<file path="src/rtl/two_way_line_array_pkg.sv">
// rtl/two_way_line_array_pkg.sv - shared L1 cache geometry and address slicing
package two_way_line_array_pkg;

    localparam int CACHE_LINES      = 32;
    localparam int CACHE_INDEX_BITS = 5;
    localparam int CACHE_DATA_BITS  = 128;
    localparam int CACHE_TAG_BITS   = 23;
    localparam int CACHE_WRITE_BITS = 16;

    // Address field boundaries: tag [31:9], index [8:4], word offset [3:2].
    localparam int CACHE_TAG_MSB     = 31;
    localparam int CACHE_TAG_LSB     = 9;
    localparam int CACHE_INDEX_MSB   = 8;
    localparam int CACHE_INDEX_LSB   = 4;
    localparam int CACHE_OFFEST_MSB  = 3;
    localparam int CACHE_OFFEST_LSB  = 2;

    typedef logic [CACHE_TAG_BITS-1:0]   cache_tag_t;
    typedef logic [CACHE_INDEX_BITS-1:0] cache_index_t;
    typedef logic [1:0]                  cache_offset_t;

    function automatic cache_tag_t cache_tag(input logic [31:0] addr);
        return addr[CACHE_TAG_MSB:CACHE_TAG_LSB];
    endfunction

    function automatic cache_index_t cache_index(input logic [31:0] addr);
        return addr[CACHE_INDEX_MSB:CACHE_INDEX_LSB];
    endfunction

    function automatic cache_offset_t cache_offest(input logic [31:0] addr);
        return addr[CACHE_OFFEST_MSB:CACHE_OFFEST_LSB];
    endfunction

endpackage

</file>
<file path="src/rtl/two_way_line_array_if.sv">
// rtl/two_way_line_array_if.sv - shared-index access bus for the two-way line array
interface two_way_line_array_if #(
    parameter int AW   = 5,
    parameter int DW   = 128,
    parameter int WE_W = 16
);
    logic            CS;
    logic            OE;
    logic [AW-1:0]   A;
    logic [WE_W-1:0] WEB1;
    logic [WE_W-1:0] WEB2;
    logic [DW-1:0]   DI;
    logic [DW-1:0]   DO1;
    logic [DW-1:0]   DO2;

    modport master (
        output CS, OE, A, WEB1, WEB2, DI,
        input  DO1, DO2
    );

    modport slave (
        input  CS, OE, A, WEB1, WEB2, DI,
        output DO1, DO2
    );
endinterface

</file>
<file path="src/rtl/two_way_line_array_sram_way.sv">
// rtl/two_way_line_array_sram_way.sv - one lane-masked synchronous RAM way with output register
module sram_way #(
    parameter int DEPTH = 32,
    parameter int AW    = 5,
    parameter int DW    = 128,
    parameter int WE_W  = 16
) (
    input  logic            clk_i,
    input  logic            rst_i,
    input  logic            cs_i,
    input  logic            oe_i,
    input  logic [AW-1:0]   addr_i,
    input  logic [WE_W-1:0] we_i,
    input  logic [DW-1:0]   wdata_i,
    output logic [DW-1:0]   rdata_o
);
    localparam int LW = DW / WE_W;

    logic [DW-1:0] mem_q [DEPTH];
    logic [DW-1:0] rdata_q;

    // Contents are deliberately never reset; reset only suppresses writes.
    always_ff @(posedge clk_i) begin
        if (!rst_i && cs_i) begin
            for (int k = 0; k < WE_W; k++) begin
                if (we_i[k]) begin
                    mem_q[addr_i][k*LW +: LW] <= wdata_i[k*LW +: LW];
                end
            end
        end
    end

    // Non-blocking read of the same entry yields pre-write data on a collision.
    always_ff @(posedge clk_i) begin
        if (rst_i) begin
            rdata_q <= '0;
        end else if (cs_i && oe_i) begin
            rdata_q <= mem_q[addr_i];
        end
    end

    assign rdata_o = rdata_q;

endmodule

</file>
<file path="src/rtl/two_way_line_array_wrappers.sv">


module tag_array_wrapper
    import two_way_line_array_pkg::*;
(
    input  logic                        clk_i,
    input  logic                        rst_i,
    input  logic                        CS,
    input  logic                        OE,
    input  logic [CACHE_INDEX_BITS-1:0] A,
    input  logic [0:0]                  WEB1,
    input  logic [0:0]                  WEB2,
    input  logic [CACHE_TAG_BITS-1:0]   DI,
    output logic [CACHE_TAG_BITS-1:0]   DO1,
    output logic [CACHE_TAG_BITS-1:0]   DO2
);
    // A tag is written as a whole, so one lane spans the full entry.
    two_way_line_array_if #(
        .AW   (CACHE_INDEX_BITS),
        .DW   (CACHE_TAG_BITS),
        .WE_W (1)
    ) tag_bus ();

    assign tag_bus.CS   = CS;
    assign tag_bus.OE   = OE;
    assign tag_bus.A    = A;
    assign tag_bus.WEB1 = WEB1;
    assign tag_bus.WEB2 = WEB2;
    assign tag_bus.DI   = DI;
    assign DO1 = tag_bus.DO1;
    assign DO2 = tag_bus.DO2;

    two_way_line_array #(
        .DEPTH (CACHE_LINES),
        .AW    (CACHE_INDEX_BITS),
        .DW    (CACHE_TAG_BITS),
        .WE_W  (1)
    ) u_array (
        .clk_i (clk_i),
        .rst_i (rst_i),
        .bus   (tag_bus)
    );
endmodule

</file>
<file path="src/rtl/two_way_line_array.sv">
// rtl/two_way_line_array.sv - two independent ways sharing index, write data and read strobe
module two_way_line_array
    import two_way_line_array_pkg::*;
#(
    parameter int DEPTH = CACHE_LINES,
    parameter int AW    = CACHE_INDEX_BITS,
    parameter int DW    = CACHE_DATA_BITS,
    parameter int WE_W  = CACHE_WRITE_BITS
) (
    input  logic                 clk_i,
    input  logic                 rst_i,
    two_way_line_array_if.slave  bus
);
    logic [DW-1:0] way1_rdata;
    logic [DW-1:0] way2_rdata;

    sram_way #(
        .DEPTH (DEPTH),
        .AW    (AW),
        .DW    (DW),
        .WE_W  (WE_W)
    ) u_way1 (
        .clk_i   (clk_i),
        .rst_i   (rst_i),
        .cs_i    (bus.CS),
        .oe_i    (bus.OE),
        .addr_i  (bus.A),
        .we_i    (bus.WEB1),
        .wdata_i (bus.DI),
        .rdata_o (way1_rdata)
    );

    sram_way #(
        .DEPTH (DEPTH),
        .AW    (AW),
        .DW    (DW),
        .WE_W  (WE_W)
    ) u_way2 (
        .clk_i   (clk_i),
        .rst_i   (rst_i),
        .cs_i    (bus.CS),
        .oe_i    (bus.OE),
        .addr_i  (bus.A),
        .we_i    (bus.WEB2),
        .wdata_i (bus.DI),
        .rdata_o (way2_rdata)
    );

    assign bus.DO1 = way1_rdata;
    assign bus.DO2 = way2_rdata;

endmodule

</file>
<file path="config.mk">
export PLATFORM = asap7
export DESIGN_NAME = tag_array_wrapper
export DESIGN_NICKNAME = d
export VERILOG_FILES = /design/src/rtl/two_way_line_array_pkg.sv /design/src/rtl/two_way_line_array_if.sv /design/src/rtl/two_way_line_array_sram_way.sv /design/src/rtl/two_way_line_array_wrappers.sv /design/src/rtl/two_way_line_array.sv
export SDC_FILE = /design/constraint.sdc
export NUM_CORES = 1
export LEC_CHECK = 0
export BUFFER_PORTS_ARGS = -buffer_cell BUFx4_ASAP7_75t_R
export CAP_MARGIN = 20
export CORE_MARGIN = 0.5
export CORE_UTILIZATION = 35
export CORNER = WC
export CTS_CLUSTER_SIZE = 25
export DETAILED_ROUTE_END_ITERATION = 16
export HOLD_SLACK_MARGIN = 8.0
export PLACE_DENSITY_LB_ADDON = 0.3
export SYNTH_ARGS = -nofsm -noshare
export SYNTH_HDL_FRONTEND = slang
export SYNTH_SLANG_ARGS = --single-unit
</file>
<file path="constraint.sdc">
# times in ps, capacitances in fF
create_clock -name clk_i -period 340 [get_ports clk_i]
set_clock_uncertainty 5 [all_clocks]
set_input_delay 51 -clock clk_i [delete_from_list [all_inputs] [get_ports clk_i]]
set_output_delay 51 -clock clk_i [all_outputs]
set_load 1 [all_outputs]
</file>
<file path="asap7_excerpts/config.mk">
# Some lines of asap7/config.mk
# A value set with ?= is a default, which the design's own settings replace.
export DONT_USE_CELLS          = *x1p*_ASAP7* *xp*_ASAP7*
export DONT_USE_CELLS          += SDF* ICG*
export IO_PLACER_H             ?= M4
export IO_PLACER_V             ?= M5
export MIN_ROUTING_LAYER       ?= M2
export MIN_CLK_ROUTING_LAYER   ?= M4
export MAX_ROUTING_LAYER       ?= M7
</file>
<file path="asap7_excerpts/tech.lef">
# Some lines of asap7/lef/asap7_tech_1x_201209.lef
LAYER M1
  TYPE ROUTING ;
  DIRECTION VERTICAL ;
  PITCH 0.036 ;
  WIDTH 0.018 ;
END M1
LAYER M2
  TYPE ROUTING ;
  DIRECTION HORIZONTAL ;
  WIDTH 0.018 ;
  PITCH 0.045 0.036 ;
END M2
LAYER M3
  TYPE ROUTING ;
  DIRECTION VERTICAL ;
  PITCH 0.036 ;
  WIDTH 0.018 ;
END M3
LAYER M4
  TYPE ROUTING ;
  DIRECTION HORIZONTAL ;
  PITCH 0.048 ;
  WIDTH 0.024 ;
END M4
LAYER M5
  TYPE ROUTING ;
  DIRECTION VERTICAL ;
  PITCH 0.048 ;
  WIDTH 0.024 ;
END M5
LAYER M6
  TYPE ROUTING ;
  DIRECTION HORIZONTAL ;
  PITCH 0.064 ;
  WIDTH 0.032 ;
END M6
LAYER M7
  TYPE ROUTING ;
  DIRECTION VERTICAL ;
  PITCH 0.064 ;
  WIDTH 0.032 ;
  TYPE ROUTING ;
  DIRECTION VERTICAL ;
END M7
# Some lines of asap7/lef/asap7sc7p5t_28_R_1x_220121a.lef
SITE asap7sc7p5t
  CLASS CORE ;
  SIZE 0.054 BY 0.270 ;
END asap7sc7p5t
</file>
<file path="asap7_excerpts/setRC.tcl">
# Some lines of asap7/setRC.tcl
# Resistance in kohm and capacitance in fF, per um of wire. Final timing uses extracted values instead.
set_layer_rc -layer M2 -resistance 4.62311E-02 -capacitance 1.84542E-01
set_layer_rc -layer M3 -resistance 3.63251E-02 -capacitance 1.53955E-01
set_layer_rc -layer M4 -resistance 2.03083E-02 -capacitance 1.89434E-01
set_layer_rc -layer M5 -resistance 1.93005E-02 -capacitance 1.71593E-01
set_layer_rc -layer M6 -resistance 1.18619E-02 -capacitance 1.76146E-01
set_layer_rc -layer M7 -resistance 1.25311E-02 -capacitance 1.47030E-01
set_wire_rc -signal -resistance 3.23151E-02 -capacitance 1.73323E-01
set_wire_rc -clock -resistance 5.13971E-02 -capacitance 1.44549E-01
</file>
<file path="asap7_excerpts/cells.lib">
/* Parts of the Liberty data used for synthesis and timing (excerpt, values as in the source). It
   holds, for a selection of cell families, the type with the most instances after synthesis of the
   first run. Some cells of the worst setup path after layout of the first run are included. Some of
   that path's arcs have their delay table, with only the index points near the path's slews and
   loads. The other tables are samples, cut to their first index points. Units and nominal
   conditions, the same in each file, are given once. Everything else is left out. */
/* asap7/lib/NLDM/asap7sc7p5t_AO_RVT_SS_nldm_211120.lib.gz */
library (asap7sc7p5t_AO_RVT_SS_nldm_211120) {
  delay_model : table_lookup;
  capacitive_load_unit (1,ff);
  leakage_power_unit : "1pW";
  time_unit : "1ps";
  voltage_unit : "1V";
  nom_temperature : 100;
  nom_voltage : 0.63;
  operating_conditions (PVT_0P63V_100C) {
    process : 1;
    temperature : 100;
    voltage : 0.63;
  }
  cell (AO21x1_ASAP7_75t_R) {
    area : 0.08748;
    leakage_power () {
      value : 1595.57;
    }
    pin (Y) {
      direction : output;
      function : "(A1 * A2) + (B)";
    }
    pin (A1) {
      direction : input;
      capacitance : 0.514506;
    }
    pin (A2) {
      direction : input;
      capacitance : 0.528252;
    }
    pin (B) {
      direction : input;
      capacitance : 0.529141;
    }
  }
}
/* asap7/lib/NLDM/asap7sc7p5t_INVBUF_RVT_SS_nldm_220122.lib.gz */
library (asap7sc7p5t_INVBUF_RVT_SS_nldm_211120) {
  lu_table_template (delay_template_7x7_x1) {
    variable_1 : input_net_transition;
    variable_2 : total_output_net_capacitance;
  }
  cell (BUFx2_ASAP7_75t_R) {
    area : 0.0729;
    leakage_power () {
      value : 1885.9;
    }
    pin (Y) {
      direction : output;
      function : "A";
    }
    pin (A) {
      direction : input;
      capacitance : 0.5065;
    }
  }
  cell (BUFx4f_ASAP7_75t_R) {
    area : 0.11664;
    pin (Y) {
      direction : output;
      function : "A";
      timing () {
        related_pin : "A";
        timing_sense : positive_unate;
        timing_type : combinational;
        cell_fall (delay_template_7x7_x1) {
          index_1 ("10, 20, 40");
          index_2 ("2.88, 5.76");
          values ( \
            "27.8293, 32.3854", \
            "31.4615, 36.0107", \
            "38.3985, 42.9951" \
          );
        }
      }
    }
    pin (A) {
      direction : input;
      capacitance : 0.948612;
    }
  }
  cell (INVx1_ASAP7_75t_R) {
    area : 0.04374;
    pin (Y) {
      direction : output;
      function : "!A";
      timing () {
        related_pin : "A";
        timing_sense : negative_unate;
        timing_type : combinational;
        cell_fall (delay_template_7x7_x1) {
          index_1 ("80, 160");
          index_2 ("0.72, 1.44");
          values ( \
            "24.2246, 32.2549", \
            "32.7812, 43.8698" \
          );
        }
      }
    }
    pin (A) {
      direction : input;
      capacitance : 0.578766;
    }
  }
}
/* asap7/lib/NLDM/asap7sc7p5t_SEQ_RVT_SS_nldm_220123.lib */
library (asap7sc7p5t_SEQ_RVT_SS_nldm_220123) {
  lu_table_template (delay_template_7x7) {
    variable_1 : input_net_transition;
    variable_2 : total_output_net_capacitance;
  }
  power_lut_template (passive_power_template_7x1) {
    variable_1 : input_transition_time;
  }
  cell (DFFHQNx1_ASAP7_75t_R) {
    area : 0.2916;
    leakage_power () {
      value : 3148.24;
    }
    pin (QN) {
      direction : output;
      function : "IQN";
      timing () {
        related_pin : "CLK";
        timing_sense : non_unate;
        timing_type : rising_edge;
        cell_rise (delay_template_7x7) {
          index_1 ("10, 20, 40, 80");
          index_2 ("2.88, 5.76, 11.52");
          values ( \
            "90.8545, 111.962, 149.964", \
            "94.5251, 115.641, 153.635", \
            "101.323, 122.435, 160.434", \
            "111.686, 132.8, 170.79" \
          );
        }
      }
    }
    pin (CLK) {
      direction : input;
      capacitance : 0.446638;
      internal_power () {
        when : "(!D * !QN)";
        fall_power (passive_power_template_7x1) {
          index_1 ("5, 10");
          values ( \
            "0.451302, 0.449199" \
          );
        }
      }
    }
    pin (D) {
      direction : input;
      capacitance : 0.524726;
    }
    ff (IQN,IQNN) {
      clocked_on : "CLK";
      next_state : "!D";
    }
  }
}
/* asap7/lib/NLDM/asap7sc7p5t_SIMPLE_RVT_SS_nldm_211120.lib.gz */
library (asap7sc7p5t_SIMPLE_RVT_SS_nldm_211120) {
  cell (NAND2x1_ASAP7_75t_R) {
    area : 0.08748;
    leakage_power () {
      value : 1019.9;
    }
    pin (Y) {
      direction : output;
      function : "(!A) + (!B)";
    }
    pin (A) {
      direction : input;
      capacitance : 0.924899;
    }
    pin (B) {
      direction : input;
      capacitance : 0.924444;
    }
  }
  cell (NOR2x1_ASAP7_75t_R) {
    area : 0.08748;
    leakage_power () {
      value : 1352.53;
    }
    pin (Y) {
      direction : output;
      function : "(!A * !B)";
    }
    pin (A) {
      direction : input;
      capacitance : 0.940205;
    }
    pin (B) {
      direction : input;
      capacitance : 0.955654;
    }
  }
}
</file>
Yosys cells after proc, flatten, opt, wreduce, memory -nomap -nowiden --
Memory sizes are Yosys's and may differ from the RTL's. A register that Yosys moved wholly into a read port is not among the register bits. Cells that the tools add are included.
Word-level totals: register bits after elaboration 0, latch bits 0, memory bits (writable) 1472, ROM bits 0, input port bits 34, output and inout bits 46, memories 2
Memories:
- u_array.u_way1.mem_q | words 32, bits a word 23, rd ports 1, clocked after Yosys merged registers in 1, write ports 1, RTL line two_way_line_array_sram_way.sv:19 | logic [DW-1:0] mem_q [DEPTH];
- u_array.u_way2.mem_q | words 32, bits a word 23, rd ports 1, clocked after Yosys merged registers in 1, write ports 1, RTL line two_way_line_array_sram_way.sv:19
Cells by class: add/subtract/negate cells 0, $mul 0, divide/modulo/power cells 0, magnitude comparators 0, equal/unequal tests 0, shift operators 0, mux-type cells 6, bitwise logic cells 0, reduce and logical (&&, ||, !) cells 3
Operators with widths (count):
- $mux W1 | 6
- $logic_and A1 B1 Y1 | 2
- $logic_not A1 Y1 | 1

Logic depth before layout (Yosys ltp) --
Gate-level depths: netlist of the first run.
word-level depth 4, gate-level depth with buffers 9

By module --
Synthesis of the first run repeated with hierarchy kept, for this count alone.
Unflattened totals: cells, all modules 7902, area, all modules 1009.432 um^2
By module, submodules not included:
- sram_way | instances 2, cells each 3951, area an instance 504.716 um^2, seq. area each 221.324 um^2

Worst setup path after synthesis of the first run --
Ideal clock, no wire load.
path kind input to register, start point input A[1], end point register u_array.u_way1.rdata_q[12], in the netlist u_array.u_way1.rdata_o[12], read port of u_array.u_way1.mem_q, library setup time 28.8 ps, arrival 352.6 ps, data required time 306.2 ps, setup slack -46.4 ps, cell stages on the path 9, buffers on the path 4, path through BUFx6f -> INVx3 -> BUFx3 -> BUFx4f -> BUFx2 -> OAI21x1 -> AO21x1 -> AO32x1 -> OA31x2
RTL lines:
- from (decl) | RTL line two_way_line_array_wrappers.sv:10 | input logic [CACHE_INDEX_BITS-1:0] A,
- to (decl) | RTL line two_way_line_array_sram_way.sv:20 | logic [DW-1:0] rdata_q;

Final worst setup path of the first run --
start point register u_array.u_way1.rdata_q[4], in the netlist u_array.u_way1.rdata_o[4], read port of u_array.u_way1.mem_q, end point output DO1[4]
RTL lines:
- to (decl) | RTL line two_way_line_array_wrappers.sv:14 | output logic [CACHE_TAG_BITS-1:0] DO1,
No word-level cell between the ends.

The excerpt's cells in the synthesized netlist of the first run --
Instances and area:
- AO21x1 | count 1682, area 147.141 um^2
- DFFHQNx1 | count 1518, area 442.649 um^2
- NOR2x1 | count 1477, area 129.208 um^2
- BUFx2 | count 496, area 36.158 um^2
- NAND2x1 | count 485, area 42.428 um^2
- INVx1 | count 315, area 13.778 um^2
- BUFx4f | count 61, area 7.115 um^2
- other types (20) | count 1671, area 190.284 um^2
- all cells | count 7705, area 1008.761 um^2

Worst setup path after layout of the first run, arc by arc --
Extracted parasitics: loads include the wires, and delays are computed at the effective capacitance, not at the whole load.
Start of the path: path kind register to output, clock arrival at the launching flip-flop 139.1 ps
Arc by arc:
- DFFHQNx1 | arc CLK to QN, edges rise to rise, wire delay to the input 0.0 ps, input transition 24.4 ps, output load 5.41 fF, arc delay 113.7 ps, arrival at the output 252.8 ps
- INVx1 | arc A to Y, edges rise to fall, wire delay to the input 2.4 ps, input transition 95.9 ps, output load 0.99 fF, arc delay 29.2 ps, arrival at the output 284.3 ps
- BUFx4f | arc A to Y, edges fall to fall, wire delay to the input 0.0 ps, input transition 31.4 ps, output load 2.61 fF, arc delay 34.8 ps, arrival at the output 319.2 ps
At the end point: arrival 319.9 ps, data required time 284.0 ps, setup slack -35.9 ps

==> results.sh, run 1 <==
export IMPL_cp_slowest_stage_delay_ps=114
export IMPL_ir_drop_mv=6.84
export IMPL_portBuffers=79
export IMPL_syn_num_nets=7739
export IMPL_total_power_mw=11.5
export IMPL_synth_ff_type="DFFHQNx1"
export IMPL_die_y_um=54.7
export IMPL_p_leak_nw=13500
export IMPL_hpwlAfterDp_um=18300
export IMPL_dr_wl_m3_um=12300
export IMPL_violations="negative setup slack"
export IMPL_numCtsBuffers=88
export IMPL_synthDistinctLibCells=27
export IMPL_yosysTopAreaCell="DFFHQNx1"
export IMPL_clk_latency_ps=144
export IMPL_start_util_pct=35.2
export IMPL_drv_cap=0
export IMPL_drive_above_1_share_pct=24.4
export IMPL_grt_usage_pct=10.3
export IMPL_cts_clk_slew_worst_paths_ps=24
export IMPL_ant_nets=0
export IMPL_m2Wirelength_um=11100
export IMPL_setup_violations=84
export IMPL_power_density_mw_per_mm2=10400
export IMPL_wl_per_cell_um=3.06
export IMPL_synth_top_cell_area_share_pct=43.9
export IMPL_core_area_mm2=0.00287
export IMPL_seq_area_um2=443
export IMPL_synthCells=7705
export IMPL_m4_length_um=2600
export IMPL_syn_area_per_cell_um2=0.131
export IMPL_cts_tree="built"
export IMPL_multi_input_area_um2=484
export IMPL_critPathRequiredTime_ps=284
export IMPL_ys_ff_latch=1518
export IMPL_fin_setup_tns_ps=-684
export IMPL_status="finished, violations left"
export IMPL_drc=0
export IMPL_wl_um=26400
export IMPL_stdcell_count=8619
export IMPL_io_pins=80
export IMPL_seq_area_frac_synth_pct=43.9
export IMPL_cts_max_level=3
export IMPL_yosysWarningCount=1
export IMPL_async_reset_ff_share_pct=0
export IMPL_syn_to_final_growth_pct=9.60
export IMPL_drtPass1Iterations=4
export IMPL_maxSlewHeadroom_pct=26.5
export IMPL_clockBufferDepth=3
export IMPL_grt_max_degree=51
export IMPL_arrival_ps=320
export IMPL_cts_sinks=1518
export IMPL_cts_root_buf="BUFx16f"
export IMPL_vias=68700
export IMPL_yosys_top_cells_count="AO21x1 (1682), DFFHQNx1 (1518), NOR2x1 (1477)"
export IMPL_yosysMostFrequentCell="AO21x1"
export IMPL_worstSetupEndpointType="output port"
export IMPL_place_congestion=0.582
export IMPL_setup_slack_ps=-35.9
export IMPL_dpl_cell_area_mm2=0.00104
export IMPL_crit_chain="INVx1, BUFx4f"
export IMPL_finish_utilization_pct=38.6
export IMPL_row_count=198
export IMPL_crit_slowest_cell="DFFHQNx1"
export IMPL_slew_viol_final=0
export IMPL_fmaxAchievable_mhz=2660
export IMPL_final_area_mm2=0.00111
export IMPL_dp_slack_ps=-151
export IMPL_cp_max_fo=2
export IMPL_rsz0062_at_grt="yes"
export IMPL_grt_pass1_vias=59200
export IMPL_viasPerCell=7.97
export IMPL_dieArea_mm2=0.00299
export IMPL_hold_class="in2reg"
export IMPL_synth_area_top_cells="DFFHQNx1 (44%), AO21x1 (15%), NOR2x1 (13%), NAND2x1 (4.2%), OAI21x1 (4.2%)"
export IMPL_grt_ovfl_total=0
export IMPL_nets=7983
export IMPL_worst_slew_pin_slew_ps=235
export IMPL_worstSetupPathType="reg2out"
export IMPL_drt_iter0_markers=1586
export IMPL_grt_first_pass_wirelength_um=37500
export IMPL_hold_slack_ps=39.6
export IMPL_finalHoldViolCount=0
export IMPL_crit_path_start_kind="register"
export IMPL_dp_cells=8314
export IMPL_num_fill_cells=13100
export IMPL_crit_family="flip-flops"
export IMPL_final_min_clock_period_ps=376
export IMPL_die_x_um=54.7
export IMPL_synth_area_mm2=0.00101
export IMPL_period_share_pct=111
export IMPL_crit_buf_inv=2
export IMPL_antenna_cells=0
## per-layer routing
layer,vias up,share of wire (%),track usage (%)
M6,0,0.030,0
M2,38800,42,26.3
M5,4,1.2,1.05
M1,26100,-,-
M4,237,9.9,2.46
M3,3529,47,20.4
M7,-,0,0
## area by class of cell
type / instances / share of cell area, %
multi-input cells: 5100 / 43.8
flip-flops and latches: 1518 / 40.0
repair buffers: 924 / 8.66
clock buffers: 133 / 4.20
well taps: 596 / 1.57
inverters: 317 / 1.31
clock inverters: 31 / 0.409
## cells by family (layout without fill, tap and decap cells)
kind of cell / Yosys count / in the layout / synth area share (%)
flops: 1518 / 1518 / 43.9
buf+inv: 1087 / 1405 / 8.28
simple gates: 2469 / 2469 / 21.5
compound gates: 2631 / 2631 / 26.3
## registers in the layout, summed over array words and instances, names as in the netlist
| register | flops |
|---|---|
| u_array.u_way2.rdata_o | 23 |
| u_array.u_way1.mem_q | 736 |
| u_array.u_way1.rdata_o | 23 |
| u_array.u_way2.mem_q | 736 |
## repair_timing
item | 4_1_cts | 5_1_grt
hold buffers | 51 | 0
resized for setup | 91 | 15
endpoints found under the hold margin | 305 | 0
pin swaps | 29 | 27
endpoints found under the setup margin | 73 | 116
setup buffers | 63 | 27
## where the power goes
group          leakage [nW]  total (mW)  switching [mW]  internal [mW]
Sequential             5030        5.54           0.437           5.10
Clock                  1080        4.00            1.56           2.44
Combinational          7420        1.98           0.833           1.14
Total                 13500        11.5            2.83           8.67
## tightest hold or removal path, cell delays in order
cell and delay [ps]:
BUFx2 23, BUFx4 48, BUFx2 42, AO21x1 33
## final timing paths
check                                                    end  cells after the start                         from  slack (ps)
worst min-delay path            u_array.u_way1.mem_q[17][14]                      4                       DI[14]          40
worst max register to register     u_array.u_way2.rdata_o[5]                      5  u_array.u_way2.mem_q[22][5]         -16
worst min register to register   u_array.u_way2.mem_q[25][1]                      2  u_array.u_way2.mem_q[25][1]         100
worst max-delay path                                  DO1[4]                      2    u_array.u_way1.rdata_o[4]         -36
## placed cells by master (no fill, tap or decap), types with 3 or more instances in the layout
cell type,instances
INVx1,291
NOR2x1,1476
NAND2x1,485
BUFx24,88
INVx8,3
AND2x4,3
BUFx2,383
AOI21x1,48
INVx6,3
OR4x1,47
AO222x2,59
AND3x4,3
BUFx6f,306
OA21x2,24
OA31x2,46
AO21x2,5
AND2x2,68
BUFx4,31
DFFHQNx1,1515
OA211x2,264
BUFx3,146
BUFx5,38
OAI21x1,360
AND4x2,3
AO32x1,148
AO21x1,1677
OR3x1,4
INVx5,4
OR2x2,360
BUFx10,14
INVx3,16
INVx2,23
AND3x1,9
DFFHQNx2,3
BUFx4f,41
AND5x2,6
BUFx16f,9
No activity file was read; power rests on OpenSTA's default activity.
==> inputs of run 2 (changes only) <==
--- a/config.mk
+++ b/config.mk
@@ -10,10 +10,11 @@
 export CORE_MARGIN = 0.5
 export CORE_UTILIZATION = 35
 export CORNER = WC
+export CTS_BUF_LIST = BUFx16f_ASAP7_75t_R
 export CTS_CLUSTER_SIZE = 25
 export DETAILED_ROUTE_END_ITERATION = 16
 export HOLD_SLACK_MARGIN = 8.0
-export PLACE_DENSITY_LB_ADDON = 0.3
+export PLACE_DENSITY = 0.53
 export SYNTH_ARGS = -nofsm -noshare
 export SYNTH_HDL_FRONTEND = slang
 export SYNTH_SLANG_ARGS = --single-unit
==> run 2 against run 1 <==
Net effect: global-route usage is 0.44 points higher; largest cell class unchanged; die area stayed put; first-iteration DRC count is 9.1% lower; fmax is 0.95% lower; sequential power hardly changed; via count is 0.35% higher; power is 6.0% lower; sequential share of layout area is 0.24 points higher; non-clock buffer count is 29 higher; design area is 0.60% lower; the flow still finishes with violations (negative setup slack); count of clock-buffer cells in the layout is 29 lower; wire length is 4.3% higher.
==> results.sh, run 2 (synthesis gave the netlist of run 1 again) <==
export IMPL_top_regs="u_array.u_way1.mem_q (736), u_array.u_way2.mem_q (736)"
export IMPL_period_share_pct=112
export IMPL_cp_max_fo=2
export IMPL_r2r_start="u_array.u_way1.mem_q[10][4]"
export IMPL_grt_ovfl_total=0
export IMPL_start_util_pct=35.2
export IMPL_crit_slowest_cell="DFFHQNx1"
export IMPL_worst_slew_pin_slew_ps=251
export IMPL_cts_root_buf="BUFx16f"
export IMPL_nets=8017
export IMPL_grt_first_pass_wirelength_um=38800
export IMPL_core_area_mm2=0.00287
export IMPL_arrival_ps=323
export IMPL_path_depth=2
export IMPL_mostFrequentLayoutCells="AO21x1 (1682), DFFHQNx1 (1515), NOR2x1 (1476)"
export IMPL_r2r_slack_ps=-18
export IMPL_critPathRequiredTime_ps=284
export IMPL_vias=68900
export IMPL_drtPass1Iterations=4
export IMPL_cts_max_level=3
export IMPL_power_density_mw_per_mm2=9850
export IMPL_syn_to_final_growth_pct=8.94
export IMPL_worstSetupEndpoint="DO1[17]"
export IMPL_rsz0062_at_grt="yes"
export IMPL_setup_slack_ps=-39.5
export IMPL_crit_chain="INVx1, BUFx4f"
export IMPL_p_leak_nw=13400
export IMPL_fmaxAchievable_mhz=2640
export IMPL_status="finished, violations left"
export IMPL_worstSetupEndpointType="output port"
export IMPL_final_min_clock_period_ps=379
export IMPL_gr_usage_m2_pct=27.8
export IMPL_numCtsBuffers=92
export IMPL_drc=0
export IMPL_drt_iter0_markers=1442
export IMPL_grt_pass1_vias=59100
export IMPL_hold_class="in2reg"
export IMPL_power_share_switching_pct=26.4
export IMPL_slew_viol_final=0
export IMPL_cp_slowest_stage_delay_ps=118
export IMPL_setup_violations=306
export IMPL_fin_setup_tns_ps=-1973
export IMPL_wl_per_cell_um=3.18
export IMPL_seq_power_share_pct=51.1
export IMPL_cts_tree="built"
export IMPL_crit_path_start_kind="register"
export IMPL_finalHoldViolCount=0
export IMPL_die_x_um=54.7
export IMPL_wl_um=27500
export IMPL_cts_sinks=1518
export IMPL_viasPerCell=7.96
export IMPL_m4_usage_pct=1.97
export IMPL_drive_above_1_share_pct=24.4
export IMPL_antenna_cells=0
export IMPL_drv_cap=0
export IMPL_crit_family="flip-flops"
export IMPL_cts_clk_slew_worst_paths_ps=22
export IMPL_grt_max_degree=46
export IMPL_switchingPower_mw=2.86
export IMPL_crit_buf_inv=2
export IMPL_startpoint="u_array.u_way1.rdata_o[17]"
export IMPL_grt_busiest_layer="M2"
export IMPL_violations="negative setup slack"
export IMPL_ant_nets=0
export IMPL_place_congestion=0.579
export IMPL_clkPwrFrac_pct=30.3
export IMPL_worstRegToRegCells=5
export IMPL_io_pins=80
export IMPL_worstSetupPathType="reg2out"
export IMPL_r2r_end="u_array.u_way1.rdata_o[4]"
export IMPL_comb_power_share_pct=18.6
export IMPL_portBuffers=79
export IMPL_clockBufferDepth=3
export IMPL_hpwlAfterDp_um=19100
export IMPL_dieArea_mm2=0.00299
export IMPL_final_common_cell="AO21x1"
export IMPL_maxSlewHeadroom_pct=21.6
export IMPL_row_count=198
export IMPL_intPower_mw=7.96
export IMPL_grt_usage_pct=10.7
export IMPL_ir_drop_mv=5.59
export IMPL_die_y_um=54.7
export IMPL_clk_latency_ps=140
export IMPL_dp_slack_ps=-167
export IMPL_gr_usage_m3_pct=21.3
## run 2: timing repair
item	CTS	global route
gates resized for setup	92	76
hold buffers	51	0
pin swaps	48	29
hold endpoints to repair	250	0
setup buffers	69	27
endpoints found under the setup margin	77	306
cloned	0	3
## run 2: area by class of cell
type                    instances  area, µm²
repair buffers                953       99.7
fillers                     13300       1770
multi-input cells            5100        485
inverters                     317       14.4
flip-flops and latches       1518        443
clock inverters                65       5.76
clock buffers                 104       33.4
well taps                     596       17.4
repair inverters                1      0.321
## run 2: through the flow
stage / utilization (%) / hold slack, ps / cells / power [mW] / instance area, µm²
2_1_floorplan: - / 96.0 / 7705 / 7.28 / 1040
3_3_place_gp: 36.4 / 98.8 / 8335 / 7.60 / 1040
3_5_place_dp: 36.4 / 98.8 / 8335 / 7.61 / 1040
4_1_cts: 38.1 / 8.80 / 8624 / 10.8 / 1090
5_1_grt: 38.3 / 26.3 / 8654 / 11.1 / 1100
6_report: 38.3 / 33.6 / 8654 / 10.8 / 1100
## run 2: layer usage
metal,up-vias,wire length [µm]
M1,26200,-
M2,39100,12000
M3,3334,12900
M4,252,2200
M5,0,381
M6,0,0
M7,-,0
## run 2: worst min-delay path by stage
stage	end	start	slack, ps	cells after the start
after global routing	u_array.u_way1.rdata_o[1]	A[4]	26	4
after detailed placement	u_array.u_way2.mem_q[25][10]	u_array.u_way2.mem_q[25][10]	99	2
final	u_array.u_way2.mem_q[21][7]	DI[7]	34	3
after CTS	u_array.u_way2.mem_q[24][7]	DI[7]	9	3
after floorplan	u_array.u_way1.mem_q[0][17]	u_array.u_way1.mem_q[0][17]	96	2
after global placement	u_array.u_way2.mem_q[21][16]	u_array.u_way2.mem_q[21][16]	99	2
## run 2: power groups by stage
| stage | combinational (mW) | sequential (mW) | clock [mW] |
|---|---|---|---|
| CTS | 1.99 | 5.54 | 3.31 |
| global placement | 1.93 | 5.67 | 0 |
| finish | 2.01 | 5.54 | 3.28 |
| floorplan | 1.65 | 5.62 | 0 |
| detailed placement | 1.94 | 5.67 | 0 |
| global route | 2.11 | 5.57 | 3.44 |
## run 2: worst min-delay path, delay by kind of cell
family                 cells  cell delay (ps)
buffers and inverters      2               76
AO/OA/AOI/OAI              1               50
==> inputs of run 3 (changes only) <==
--- a/config.mk
+++ b/config.mk
@@ -10,7 +10,7 @@
 export CORE_MARGIN = 0.5
 export CORE_UTILIZATION = 35
 export CORNER = WC
-export CTS_BUF_LIST = BUFx16f_ASAP7_75t_R
+export CTS_BUF_LIST = BUFx4_ASAP7_75t_R BUFx8_ASAP7_75t_R
 export CTS_CLUSTER_SIZE = 25
 export DETAILED_ROUTE_END_ITERATION = 16
 export HOLD_SLACK_MARGIN = 8.0
==> run 3 against run 2 <==
Net effect: the flow still finishes with violations (negative setup slack); non-clock buffer count increased by 4; flip-flop and latch count is the same; die area did not move; worst hold slack got worse by 3.5 ps; register-to-register slack barely moved; sequential share of layout area decreased by 0.34 points; setup slack lost 37 ps; largest power group unchanged.
==> results.sh, run 3 (synthesis gave the netlist of run 1 again) <==
export IMPL_arrival_ps=361
export IMPL_grt_usage_pct=10.9
export IMPL_dieArea_mm2=0.00299
export IMPL_m4_length_um=2480
export IMPL_mostFrequentLayoutCells="AO21x1 (1682), DFFHQNx1 (1515), NOR2x1 (1476)"
export IMPL_switchingPower_mw=2.82
export IMPL_ant_nets=0
export IMPL_clk_latency_ps=182
export IMPL_hold_slack_ps=30.1
export IMPL_path_depth=2
export IMPL_p_leak_nw=13400
export IMPL_cts_sinks=1518
export IMPL_worstSetupEndpoint="DO1[22]"
export IMPL_cp_max_fo=2
export IMPL_m2Wirelength_um=12000
export IMPL_nets=8125
export IMPL_status="finished, violations left"
export IMPL_maxSlewHeadroom_pct=17.6
export IMPL_critPathRequiredTime_ps=284
export IMPL_numCtsBuffers=197
export IMPL_cts_max_level=4
export IMPL_fmaxAchievable_mhz=2400
export IMPL_period_share_pct=123
export IMPL_die_y_um=54.7
export IMPL_top_layer="M5"
export IMPL_crit_buf_inv=2
export IMPL_wl_um=27900
export IMPL_clkPwrFrac_pct=33.3
export IMPL_dp_slack_ps=-167
export IMPL_grt_first_pass_wirelength_um=39400
export IMPL_dr_wl_m3_um=12900
export IMPL_place_congestion=0.579
export IMPL_syn_to_final_growth_pct=9.87
export IMPL_cts_clk_slew_worst_paths_ps=22
export IMPL_drc=0
export IMPL_power_density_mw_per_mm2=10200
export IMPL_slew_viol_final=0
export IMPL_violations="negative setup slack"
export IMPL_worst_slew_pin_slew_ps=264
export IMPL_crit_family="flip-flops"
export IMPL_start_util_pct=35.2
export IMPL_seq_power_share_pct=49.0
export IMPL_hpwlAfterDp_um=19100
export IMPL_drt_iter0_markers=1540
export IMPL_row_count=198
export IMPL_cts_tree="built"
export IMPL_antenna_cells=0
export IMPL_clockBufferDepth=4
export IMPL_viasPerCell=7.93
export IMPL_final_min_clock_period_ps=417
export IMPL_hold_class="in2reg"
export IMPL_grt_ovfl_total=0
export IMPL_worstSetupEndpointType="output port"
export IMPL_portBuffers=79
export IMPL_cp_slowest_stage_delay_ps=112
export IMPL_rsz0062_at_grt="yes"
export IMPL_ir_drop_mv=3.95
export IMPL_grt_max_degree=46
export IMPL_hp_start="DI[6]"
export IMPL_drv_cap=0
export IMPL_r2r_end="u_array.u_way1.rdata_o[4]"
export IMPL_power_share_switching_pct=24.9
export IMPL_core_area_mm2=0.00287
export IMPL_r2r_start="u_array.u_way1.mem_q[10][4]"
export IMPL_intPower_mw=8.47
export IMPL_io_pins=80
export IMPL_wl_per_cell_um=3.16
export IMPL_setup_violations=87
export IMPL_cts_root_buf="BUFx8"
export IMPL_setup_slack_ps=-76.6
export IMPL_r2r_slack_ps=-17
export IMPL_crit_path_start_kind="register"
export IMPL_drtPass1Iterations=4
export IMPL_top_regs="u_array.u_way1.mem_q (736), u_array.u_way2.mem_q (736)"
export IMPL_startpoint="u_array.u_way1.rdata_o[22]"
export IMPL_vias=69900
export IMPL_num_fill_cells=13500
export IMPL_worstRegToRegCells=5
export IMPL_worstSetupPathType="reg2out"
export IMPL_grt_pass1_vias=60200
export IMPL_finalHoldViolCount=0
export IMPL_crit_chain="INVx1, BUFx4f"
export IMPL_crit_slowest_cell="DFFHQNx1"
export IMPL_comb_power_share_pct=17.7
export IMPL_drive_above_1_share_pct=26.2
export IMPL_die_x_um=54.7
export IMPL_final_common_cell="AO21x1"
run 3: cell count changes in the layout (fill, tap and decap cells not counted), moves of 15 or more:
cell / before / now
BUFx8: 1 / 253
BUFx16f: 105 / 0
BUFx4: 31 / 90
INVx2: 47 / 25
BUFx2: 420 / 439
AND2x2: 53 / 70
AND2x4: 18 / 1
INVx1: 314 / 297
BUFx12f: 15 / 0
run 3: repair_timing:
action,in CTS,in global routing
setup endpoints to repair,56,68
setup buffers,56,13
hold endpoints to repair,1348,0
hold buffers,84,0
pin swaps,19,27
resized for setup,86,7
run 3: how the worst min path moves through the flow:
stage               cells past startpoint  slack (ps)                           end
floorplan                               2          96   u_array.u_way1.mem_q[0][17]
global placement                        2          99  u_array.u_way2.mem_q[21][16]
detailed placement                      2          99  u_array.u_way2.mem_q[25][10]
CTS                                     4           8   u_array.u_way2.mem_q[27][6]
global route                            5          16   u_array.u_way2.mem_q[5][15]
finish                                  4          30   u_array.u_way1.mem_q[11][6]
run 3: stage by stage:
step	setup TNS, ps	utilization [%]	cells	cell area, µm²	total power [mW]
finish	-2479	38.7	8819	1110	11.3
floorplan	-7816	-	7705	1040	7.28
global route	-3777	38.7	8819	1110	11.6
detailed placement	-182597	36.4	8335	1040	7.61
CTS	-3551	38.6	8806	1110	11.3
global placement	-178599	36.4	8335	1040	7.60
run 3: layout make-up:
type	instances	area, µm²	share of cell area, %
Inverter	317	14.4	1.30
Multi-Input combinational cell	5100	484	43.7
Clock buffer	312	50.3	4.54
Clock inverter	19	2.51	0.226
Sequential cell	1518	443	39.9
Timing Repair Buffer	957	96.9	8.75
Tap cell	596	17.4	1.57
run 3: routing by layer:
layer	GRT usage, %	vias to the layer above
M1	-	26500
M2	28.1	39500
M3	21.3	3511
M4	2.37	406
M5	1.47	0
M6	0	0
M7	0	-
run 3: power by group through the flow:
stage          Sequential, mW  Combinational, mW  Clock (mW)
5_1_grt                  5.57               2.10        3.94
6_report                 5.54               2.00        3.76
2_1_floorplan            5.62               1.65           0
3_5_place_dp             5.67               1.94           0
3_3_place_gp             5.67               1.93           0
4_1_cts                  5.54               2.00        3.79
run 3: worst reg2reg max path: stages (launching register included):
cell and delay [ps]:
DFFHQNx1 83, NAND2x1 18, OA211x2 59, AO21x1 45, AO222x2 88, OA31x2 52
